[config.mk]
export PLATFORM = ihp-sg13g2
export DESIGN_NAME = risc16_fetch_flat
export DESIGN_NICKNAME = d
export VERILOG_FILES = /design/src/rtl/risc16_fetch_if.sv /design/src/rtl/risc16_fetch.sv /design/src/flat_wrapper.sv
export SDC_FILE = /design/constraint.sdc
export NUM_CORES = 1
export LEC_CHECK = 0
export ABC_CLOCK_PERIOD_IN_PS = 2130
export BUFFER_PORTS_ARGS = -buffer_cell sg13g2_buf_2
export CAP_MARGIN = 20
export CORE_MARGIN = 17
export CORE_UTILIZATION = 54
export DETAILED_ROUTE_END_ITERATION = 7
export GPL_TIMING_DRIVEN = 1
export PLACE_DENSITY = 0.85
export SYNTH_ARGS = -nofsm -noshare
export SYNTH_HDL_FRONTEND = slang
export SYNTH_SLANG_ARGS = --single-unit
[constraint.sdc]
create_clock -name clk -period 2.13 [get_ports clk]
set_input_delay 0.639 -clock clk [delete_from_list [all_inputs] [get_ports clk]]
set_output_delay 0.639 -clock clk [all_outputs]
set_load 0.005 [all_outputs]
[src/rtl/risc16_fetch_if.sv]
// Fetch-unit bus bundle: instruction-memory read handshake plus the ir/pc and
// branch signals exchanged with the decoder/execute stage.
interface risc16_fetch_if #(
  parameter int IMM_W = 7
);
  logic             mem_req;
  logic [15:0]      mem_addr;
  logic [15:0]      mem_rdata;
  logic             mem_ack;
  logic [15:0]      ir;
  logic [15:0]      pc;
  logic             ir_valid;
  logic             ir_accept;
  logic [1:0]       branch;
  logic             cmp_eq;
  logic [IMM_W-1:0] imm;
  logic [15:0]      jump_target;
  logic             halted;

  modport master (
    output mem_req, mem_addr, ir, pc, ir_valid, halted,
    input  mem_rdata, mem_ack, ir_accept, branch, cmp_eq, imm, jump_target
  );

  modport slave (
    input  mem_req, mem_addr, ir, pc, ir_valid, halted,
    output mem_rdata, mem_ack, ir_accept, branch, cmp_eq, imm, jump_target
  );
endinterface

[src/rtl/risc16_fetch.sv]
// RISC-16 instruction fetch: req/ack word reads, holds ir until accepted, then
// computes next pc. Define RISC16_HALT_EN to build the HALTED state.
module risc16_fetch #(
  parameter logic [15:0] RESET_PC = 16'h0000,
  parameter int          IMM_W    = 7
) (
  input logic            clk,
  input logic            rst,
  risc16_fetch_if.master bus
);

`ifdef RISC16_HALT_EN
  typedef enum logic [1:0] {IDLE, FETCH, HOLD, HALTED} state_t;
`else
  typedef enum logic [1:0] {IDLE, FETCH, HOLD} state_t;
`endif

  state_t      state_q, state_d;
  logic [15:0] pc_q, pc_d;
  logic [15:0] ir_q, ir_d;
  logic        ir_valid_q, ir_valid_d;
  logic        mem_req_q, mem_req_d;
  logic [15:0] imm_ext;
  logic [15:0] pc_next;

  assign imm_ext = {{(16-IMM_W){bus.imm[IMM_W-1]}}, bus.imm};

  always_comb begin
    pc_next = pc_q + 16'd1;
    case (bus.branch)
      2'b01:   pc_next = bus.jump_target;
      2'b10:   if (bus.cmp_eq) pc_next = pc_q + 16'd1 + imm_ext;
      default: ;
    endcase
  end

`ifdef RISC16_HALT_EN
  logic halted_q, halted_d;
  logic ir_is_halt;

  assign ir_is_halt = (ir_q[15:13] == 3'b111) && (ir_q[12:7] == '0) && (ir_q[6:0] != '0);
  assign bus.halted = halted_q;
`else
  assign bus.halted = 1'b0;
`endif

  always_comb begin
    state_d    = state_q;
    pc_d       = pc_q;
    ir_d       = ir_q;
    ir_valid_d = ir_valid_q;
    mem_req_d  = mem_req_q;
`ifdef RISC16_HALT_EN
    halted_d   = halted_q;
`endif
    case (state_q)
      IDLE: begin
        state_d   = FETCH;
        mem_req_d = 1'b1;
      end
      FETCH: begin
        if (bus.mem_ack) begin
          ir_d       = bus.mem_rdata;
          ir_valid_d = 1'b1;
          mem_req_d  = 1'b0;
          state_d    = HOLD;
        end
      end
      HOLD: begin
        if (bus.ir_accept) begin
          ir_valid_d = 1'b0;
`ifdef RISC16_HALT_EN
          if (ir_is_halt) begin
            state_d  = HALTED;
            halted_d = 1'b1;
          end else begin
            pc_d      = pc_next;
            mem_req_d = 1'b1;
            state_d   = FETCH;
          end
`else
          pc_d      = pc_next;
          mem_req_d = 1'b1;
          state_d   = FETCH;
`endif
        end
      end
      default: state_d = IDLE;
    endcase
  end

  always_ff @(posedge clk or posedge rst) begin
    if (rst) begin
      state_q    <= IDLE;
      pc_q       <= RESET_PC;
      ir_q       <= '0;
      ir_valid_q <= 1'b0;
      mem_req_q  <= 1'b0;
`ifdef RISC16_HALT_EN
      halted_q   <= 1'b0;
`endif
    end else begin
      state_q    <= state_d;
      pc_q       <= pc_d;
      ir_q       <= ir_d;
      ir_valid_q <= ir_valid_d;
      mem_req_q  <= mem_req_d;
`ifdef RISC16_HALT_EN
      halted_q   <= halted_d;
`endif
    end
  end

  assign bus.mem_req  = mem_req_q;
  assign bus.mem_addr = pc_q;
  assign bus.ir       = ir_q;
  assign bus.pc       = pc_q;
  assign bus.ir_valid = ir_valid_q;

endmodule

[src/flat_wrapper.sv]
// flat-port wrapper written by rule: the top's interface ports become plain ports
module risc16_fetch_flat 
#(
  parameter logic [15:0] RESET_PC = 16'h0000,
  parameter int          IMM_W    = 7
)
  (clk, rst, bus_mem_req, bus_mem_addr, bus_ir, bus_pc, bus_ir_valid, bus_halted, bus_mem_rdata, bus_mem_ack, bus_ir_accept, bus_branch, bus_cmp_eq, bus_imm, bus_jump_target);
  risc16_fetch_if #(.IMM_W(IMM_W)) bus_i ();
  input logic clk;
  input logic rst;
  output wire logic [$bits(bus_i.mem_req)-1:0] bus_mem_req;
  output wire logic [$bits(bus_i.mem_addr)-1:0] bus_mem_addr;
  output wire logic [$bits(bus_i.ir)-1:0] bus_ir;
  output wire logic [$bits(bus_i.pc)-1:0] bus_pc;
  output wire logic [$bits(bus_i.ir_valid)-1:0] bus_ir_valid;
  output wire logic [$bits(bus_i.halted)-1:0] bus_halted;
  input wire logic [$bits(bus_i.mem_rdata)-1:0] bus_mem_rdata;
  input wire logic [$bits(bus_i.mem_ack)-1:0] bus_mem_ack;
  input wire logic [$bits(bus_i.ir_accept)-1:0] bus_ir_accept;
  input wire logic [$bits(bus_i.branch)-1:0] bus_branch;
  input wire logic [$bits(bus_i.cmp_eq)-1:0] bus_cmp_eq;
  input wire logic [$bits(bus_i.imm)-1:0] bus_imm;
  input wire logic [$bits(bus_i.jump_target)-1:0] bus_jump_target;
  assign bus_mem_req = bus_i.mem_req;
  assign bus_mem_addr = bus_i.mem_addr;
  assign bus_ir = bus_i.ir;
  assign bus_pc = bus_i.pc;
  assign bus_ir_valid = bus_i.ir_valid;
  assign bus_halted = bus_i.halted;
  assign bus_i.mem_rdata = bus_mem_rdata;
  assign bus_i.mem_ack = bus_mem_ack;
  assign bus_i.ir_accept = bus_ir_accept;
  assign bus_i.branch = bus_branch;
  assign bus_i.cmp_eq = bus_cmp_eq;
  assign bus_i.imm = bus_imm;
  assign bus_i.jump_target = bus_jump_target;
  risc16_fetch #(.RESET_PC(RESET_PC), .IMM_W(IMM_W)) u_core (.clk(clk), .rst(rst), .bus(bus_i));
endmodule
==> results.py, run 1 <==
metrics = {
    "flow_run": {
        "cap_violations": 0,
    },
    "detailed_routing": {
        "drt_first_iter_violations": 321,
        "wl_per_cell_um": 25.3,
        "drc": 0,
        "wl_um": 12200,
        "antenna_left": 0,
        "vias": 3053,
        "vias_per_cell": 6.29,
        "firstDrtPassIters": 4,
    },
    "worst_setup_path": {
        "cp-endpoint": "u_core.bus.mem_addr[14]",
        "path_depth": 11,
        "required_ns": 2.22,
        "ff2ff_path_depth": 10,
        "path_class": "input port to flip-flop",
        "path_cells": "buf_2, buf_1, nor4_2, nor3_1, a221oi_1, nor4_1, nor3_2, buf_2, or3_1, nand4_1, a22oi_1",
        "crit_family": "simple AND/OR/NAND/NOR gates",
        "cp-start-kind": "input port",
        "crit-reg2reg-launch": "u_core.bus.mem_addr[2]",
        "critPathMostFrequentCell": "buf_2",
        "crit_buf_inv": 3,
        "critPathMaxFanout": 7,
        "cpMaxStageDelayCell": "a221oi_1",
        "crit_path_max_incr_delay_ns": 0.23,
        "end_kind": "flip-flop",
        "worstPathArrival_ns": 2.04,
        "worstReg2RegEnd": "u_core.bus.mem_addr[14]",
        "startpoint": "bus_imm[0]",
        "rrSetupSlack_ns": 0.29,
    },
    "sta": {
        "drv_slew": 0,
        "min_period_ns": 1.94,
        "finalCritPeriodShare_pct": 91.3,
        "finalHoldViolCount": 0,
        "max_slew.worst_pin.slew_ns": 0.295,
        "clock.fmax_mhz": 514,
        "fin_skew_ns": 0.00495,
        "relSlewSlack_pct": 88.2,
        "setup_viol": 0,
        "rsz0062_at_grt": "no",
        "drv_fanout": 0,
        "whs_ns": 0.315,
    },
    "global_route": {
        "grt_pass1_wl_um": 19100,
        "overflow": 0,
        "grt_antenna_before_repair": 0,
        "grt_usage_pct": 9.63,
        "grt_pass1_vias": 3017,
        "grt_max_degree": 9,
    },
    "cells_and_area": {
        "fill_cells": 482,
        "num_antenna_cells": 0,
        "stdcell_area_sq_um": 6150,
        "multi_input_comb_area_sq_um": 2930,
        "utilization_pct": 66.8,
        "area_delta_synth_final_pct": 18.7,
        "fin_nets": 529,
        "seqCellArea_sq_um": 1760,
        "final_cell_mix": "buf_2 (98), buf_1 (40), dfrbpq_1 (36)",
        "drive_above_1_share_pct": 24.3,
        "final_common_cell": "buf_2",
        "instances_no_fill": 485,
    },
    "clocking": {
        "clkTransAtPathRegs_ns": 0.04,
        "cts_buffers": 9,
        "clk_latency_ns": 0.22,
        "cts_tree": "built",
        "post_cts_resized": 0,
        "numClockSinks": 36,
        "cts_max_path_buffers": 2,
        "cts-root-buf": "buf_4",
        "hold_buffers": 0,
        "htree_levels": 3,
        "cts_setup_buffers": 0,
    },
    "floorplan": {
        "die_h_um": 132,
        "core_sq_um": 9210,
        "nWellTaps": 0,
        "die_w_um": 132,
        "ioPinCount": 97,
        "start_util_pct": 56.3,
        "fp-row-count": 25,
        "dieArea_sq_um": 17400,
    },
    "power": {
        "p_total_uw": 3130,
        "leakage_uw": 0.223,
        "vdd_drop_max_uv": 4780,
        "power_density_nw_per_um2": 509,
    },
    "yosys": {
        "ys_ff_latch": 36,
        "syn_inst": 370,
        "yosys_warnings": 1,
        "ys.flop_type": "dfrbpq_1",
        "synth_area_sq_um": 5180,
        "syn_area_per_cell_sq_um": 14.0,
        "ys_seq_area_share_pct": 34.0,
        "synth_fp_nets": 416,
        "ys_types": 34,
    },
    "place": {
        "placed_area_sq_um": 6000,
        "gp_congestion": 0.484,
        "io_buffers": 95,
        "dp.cells": 472,
        "hpwl_um": 10100,
    },
    "min_path": {
        "min_path_type": "flip-flop to flip-flop",
    },
    "run_status": {
        "status": "completed",
    },
}
## power by group
part	switching (uW)	total [uW]	internal, uW
Combinational	660	1300	640
Sequential	196	1520	1320
Clock	157	317	160
## cell families after synthesis
group | count (synthesis) | synth area share [%]
simple gates | 159 | 28.7
compound gates | 77 | 15.1
buf+inv | 56 | 9.28
flops | 36 | 34.0
xor+xnor | 23 | 6.44
mux | 18 | 6.34
other cells | 1 | 0.140
## layout make-up
class / instances / area share [%]
Tie cell: 1 / 0.118
Sequential cell: 36 / 28.7
Inverter: 19 / 1.68
Clock inverter: 4 / 0.354
Timing Repair Buffer: 139 / 19.4
Multi-Input combinational cell: 277 / 47.6
Clock buffer: 9 / 2.12
## Yosys cell counts (2+ instances only)
cell / number / area (sq um)
dfrbpq_1: 36 / 1760
nor2_1: 34 / 247
o21ai_1: 30 / 272
buf_1: 29 / 210
nand2_1: 27 / 196
a21oi_1: 23 / 209
xnor2_1: 20 / 290
inv_1: 19 / 103
mux2_1: 17 / 308
nor3_1: 16 / 145
a22oi_1: 12 / 130
nand3_1: 12 / 109
nand2b_1: 11 / 99.8
nor4_1: 11 / 120
a221oi_1: 8 / 116
nand4_1: 8 / 87.1
and2_1: 6 / 54.4
nor2b_1: 6 / 54.4
or2_1: 6 / 54.4
and3_1: 5 / 63.5
or3_1: 5 / 63.5
buf_8: 4 / 94.3
buf_2: 3 / 27.2
nand3b_1: 3 / 38.1
nor3_2: 3 / 49.0
xor2_1: 3 / 43.5
a21o_1: 2 / 25.4
a21oi_2: 2 / 29.0
and4_2: 2 / 32.7
nor4_2: 2 / 43.5
or4_1: 2 / 29.0
## through the flow
step / setup WS [ns] / TNS, ns
global placement: 0.0428 / 0
detailed placement: -0.0253 / -0.0384
floorplan: 0.169 / 0
global route: 0.0956 / 0
CTS: 0.222 / 0
finish: 0.186 / 0
## worst min path at each step
stage | cells past startpoint | slack (ns) | start | endpoint
after CTS | 1 | 0.31 | u_core.bus.ir_valid | u_core.bus.ir_valid
after global placement | 1 | 0.30 | u_core.bus.ir_valid | u_core.bus.ir_valid
after floorplan | 1 | 0.30 | u_core.state_q[0] | u_core.bus.mem_req
final | 1 | 0.31 | u_core.bus.ir_valid | u_core.bus.ir_valid
after global routing | 1 | 0.33 | u_core.bus.ir[0] | u_core.bus.ir[0]
after detailed placement | 1 | 0.30 | u_core.bus.ir_valid | u_core.bus.ir_valid
## state kept, by name (all words and copies together) (netlist names)
name / count
u_core.state_q: 2
u_core.bus.mem_addr: 16
u_core.bus.mem_req: 1
u_core.bus.ir_valid: 1
u_core.bus.ir: 16
## worst register-to-register path, delay by kind of cell, from the launching register on
| kind | cells | stage delay [ns] |
|---|---|---|
| AOI/OAI and AO/OA | 3 | 0.40 |
| buffers and inverters | 2 | 0.27 |
| DFF | 1 | 0.26 |
| and+or+nand+nor | 5 | 0.78 |
## layer usage
| metal | vias up | routed length [um] | global-route usage, % |
|---|---|---|---|
| Metal3 | 144 | 5310 | 14.3 |
| Metal5 | - | 29 | 0 |
| Metal1 | 1544 | - | - |
| Metal2 | 1362 | 6100 | 25.0 |
| Metal4 | 3 | 811 | 0.675 |
Power figures use the tool's default switching activity.
==> run 2: changes to the inputs <==
--- a/config.mk
+++ b/config.mk
@@ -7,2 +7,3 @@
 export LEC_CHECK = 0
+export ABC_AREA = 1
 export ABC_CLOCK_PERIOD_IN_PS = 2130
@@ -11,6 +12,6 @@
 export CORE_MARGIN = 17
-export CORE_UTILIZATION = 54
+export CORE_UTILIZATION = 52
 export DETAILED_ROUTE_END_ITERATION = 7
 export GPL_TIMING_DRIVEN = 1
-export PLACE_DENSITY = 0.85
+export PLACE_DENSITY = 0.84
 export SYNTH_ARGS = -nofsm -noshare
--- a/constraint.sdc
+++ b/constraint.sdc
@@ -3,2 +3,2 @@
 set_output_delay 0.639 -clock clk [all_outputs]
-set_load 0.005 [all_outputs]
+set_load 0.01 [all_outputs]
==> results.py, run 2 <==
metrics = {
    "clocking": {
        "numClockSinks": 36,
        "cts-root-buf": "buf_4",
        "cts_max_path_buffers": 2,
        "cts_buffers": 9,
        "clk_latency_ns": 0.23,
        "cts_tree": "built",
        "htree_levels": 3,
        "hold_buffers": 0,
        "clkTransAtPathRegs_ns": 0.04,
    },
    "worst_setup_path": {
        "path_cells": "buf_2, inv_8, nor2_2, a21oi_2, o21ai_1, nand2_1, nand2_2, nand2_2, nand2_2, nand2_2, nand2_2, nand4_1, nand2_2, nand3_1, nand2_2, nand3_1, nand2_2, nand3_1, nand2_2, nand2_2, nand2_2, nand3_1, a21oi_1",
        "worstPathArrival_ns": 2.24,
        "required_ns": 2.23,
        "crit_buf_inv": 2,
        "ff2ff_path_depth": 21,
        "critPathMostFrequentCell": "nand2_2",
        "critPathMaxFanout": 2,
        "crit-reg2reg-launch": "u_core.bus.mem_addr[2]",
        "cpMaxStageDelayCell": "o21ai_1",
        "rrSetupSlack_ns": -0.01,
        "crit_path_max_incr_delay_ns": 0.12,
        "end_kind": "flip-flop",
        "worstReg2RegEnd": "u_core.bus.mem_addr[14]",
        "path_class": "input port to flip-flop",
        "crit_family": "simple AND/OR/NAND/NOR gates",
        "cp-start-kind": "input port",
    },
    "yosys": {
        "synth_fp_nets": 368,
        "syn_inst": 322,
        "ys.flop_type": "dfrbpq_1",
        "yosysMostFrequentCell": "inv_1",
        "synth_top_cell_by_area": "dfrbpq_1",
        "yosys_warnings": 1,
        "ys_ff_latch": 36,
        "synthTopCellsByArea": "dfrbpq_1 (40%), mux2_1 (6.6%), nand2_1 (5.9%)",
        "syn_area_per_cell_sq_um": 13.7,
        "synth_area_sq_um": 4430,
        "synth_top_area_share_pct": 39.9,
        "ys_seq_area_share_pct": 39.9,
        "ys_types": 27,
        "synthTopCellsByCount": "inv_1 (47), dfrbpq_1 (36), nand2_1 (36)",
    },
    "cells_and_area": {
        "final_common_cell": "buf_2",
        "final_cell_mix": "buf_2 (103), buf_1 (67), inv_1 (45)",
        "area_delta_synth_final_pct": 34.3,
        "fin_nets": 527,
        "stdcell_area_sq_um": 5940,
        "drive_above_1_share_pct": 32.5,
        "num_antenna_cells": 0,
        "instances_no_fill": 483,
    },
    "sta": {
        "finalCritPeriodShare_pct": 101,
        "max_slew.worst_pin.slew_ns": 0.246,
        "setup_viol": 2,
        "drv_fanout": 0,
        "finalHoldViolCount": 0,
        "drv_slew": 0,
        "clock.fmax_mhz": 467,
        "relSlewSlack_pct": 90.2,
        "postLayoutSetupSlackWorst_ns": -0.0131,
        "setup_tns_ns": -0.0244,
        "fin_skew_ns": 0.00816,
        "rsz0062_at_grt": "yes",
        "min_period_ns": 2.14,
    },
    "min_path": {
        "hold_depth": 2,
        "hp-start": "u_core.bus.mem_req",
        "whs_endpoint": "u_core.bus.mem_req",
        "min_path_type": "flip-flop to flip-flop",
    },
    "global_route": {
        "grt_pass1_vias": 2636,
        "grt_pass1_wl_um": 17000,
        "grt_max_degree": 9,
        "overflow": 0,
        "grt_antenna_before_repair": 0,
        "grt_usage_pct": 9.54,
    },
    "detailed_routing": {
        "wl_per_cell_um": 23.5,
        "vias": 2778,
        "vias_per_cell": 5.75,
        "drc": 0,
        "wl_um": 11400,
        "antenna_left": 0,
        "drt_first_iter_violations": 216,
        "firstDrtPassIters": 4,
    },
    "place": {
        "dp.cells": 435,
        "gp_congestion": 0.486,
        "post-place-ws_ns": -0.191,
        "hpwl_um": 8600,
        "placed_area_sq_um": 5480,
        "io_buffers": 95,
    },
    "power": {
        "power_density_nw_per_um2": 638,
        "combPwrFrac_pct": 51.2,
        "p_seq_share_pct": 40.0,
        "vdd_drop_max_uv": 7910,
        "p_int_uw": 2440,
        "swShare_pct": 35.8,
        "p_clk_share_pct": 8.9,
        "leakage_uw": 0.171,
        "p_total_uw": 3790,
        "p_sw_uw": 1360,
    },
    "floorplan": {
        "ioPinCount": 97,
        "start_util_pct": 55.5,
        "die_h_um": 126,
        "dieArea_sq_um": 15900,
        "fp-row-count": 23,
        "die_w_um": 126,
        "nWellTaps": 0,
        "core_sq_um": 7970,
    },
    "run_status": {
        "violations": "setup timing",
        "status": "finished with violations",
    },
    "flow_run": {
        "cap_violations": 0,
    },
}
==> run 2: cell types whose count changed after synthesis, moves of 6 or more <==
cell,previous run,this run
nor4_1,11,0
nand2b_1,11,4
nand3_1,12,19
a21oi_1,23,15
nand2_1,27,36
nor2_1,34,27
nor3_1,16,3
o21ai_1,30,21
inv_1,19,47
nand4_1,8,1
buf_1,29,23
nand2_2,0,8
or2_1,6,0
==> run 2: how the worst max path moves through the flow <==
stage,start,to,slack (ns),cells after the start
global route,u_core.bus.mem_addr[0],u_core.bus.mem_addr[12],-0.19,21
CTS,u_core.bus.mem_addr[2],u_core.bus.mem_addr[14],0.0006,20
floorplan,bus_imm[0],u_core.bus.mem_addr[14],-0.002,22
finish,bus_imm[0],u_core.bus.mem_addr[14],-0.01,23
global placement,bus_imm[0],u_core.bus.mem_addr[14],-0.12,23
detailed placement,bus_imm[0],u_core.bus.mem_addr[14],-0.19,23
==> run 2: stage by stage <==
| stage | hold WS [ns] | util [%] |
|---|---|---|
| after floorplan | 0.298 | - |
| after global placement | 0.285 | 68.7 |
| after detailed placement | 0.292 | 68.7 |
| after CTS | 0.303 | 71.7 |
| after global routing | 0.331 | 74.6 |
| final | 0.302 | 74.6 |
==> run 2: per-layer routing <==
layer / track usage (%) / wire (um)
Metal2: 27.3 / 6550
Metal3: 12.6 / 4240
Metal4: 0.0596 / 555
Metal5: 0 / 19
==> run 2: power groups by stage <==
stage / sequential, uW / combinational, uW / clock [uW]
floorplan: 1560 / 1030 / 0
global placement: 1500 / 1670 / 0
detailed placement: 1520 / 1710 / 0
CTS: 1510 / 1770 / 336
global route: 1540 / 2130 / 368
finish: 1510 / 1940 / 336
==> run 2: final cells by class <==
class / count / area, sq um
clock buffers: 9 / 131
clock inverters: 4 / 21.8
fillers: 347 / 2030
inverters: 47 / 278
multi-input cells: 214 / 2290
flip-flops and latches: 36 / 1770
tie cells: 1 / 7.26
repair buffers: 172 / 1450
==> run 2: logic make-up after synthesis <==
kind of cell	synth area share (%)
buf+inv	9.76
simple gates	21.8
other cells	0.164
compound gates	15.3
mux	6.56
flops	39.9
xor+xnor	6.56
==> run 2: repair_timing <==
item | CTS | global route
setup endpoints to repair | 2 | 5
resized for setup | 1 | 22
setup buffers | 12 | 29
pin swaps | 5 | 25
==> run 2: worst reg2reg max path: stages (launching register included) <==
cell and delay [ns]:
dfrbpq_2 0.20, nand3_1 0.12, nor2_2 0.09, nand2_2 0.07, nor2_2 0.08, nand2_2 0.07, nor2_2 0.09, nand2_2 0.07
nor2_2 0.09, inv_2 0.06, nor3_2 0.12, xnor2_1 0.13, buf_2 0.11, buf_1 0.08, a21o_1 0.11, nor2b_2 0.13
nand3_1 0.11, nand2_2 0.06, nand2_2 0.05, nand2_2 0.03, nand3_1 0.08, a21oi_1 0.08
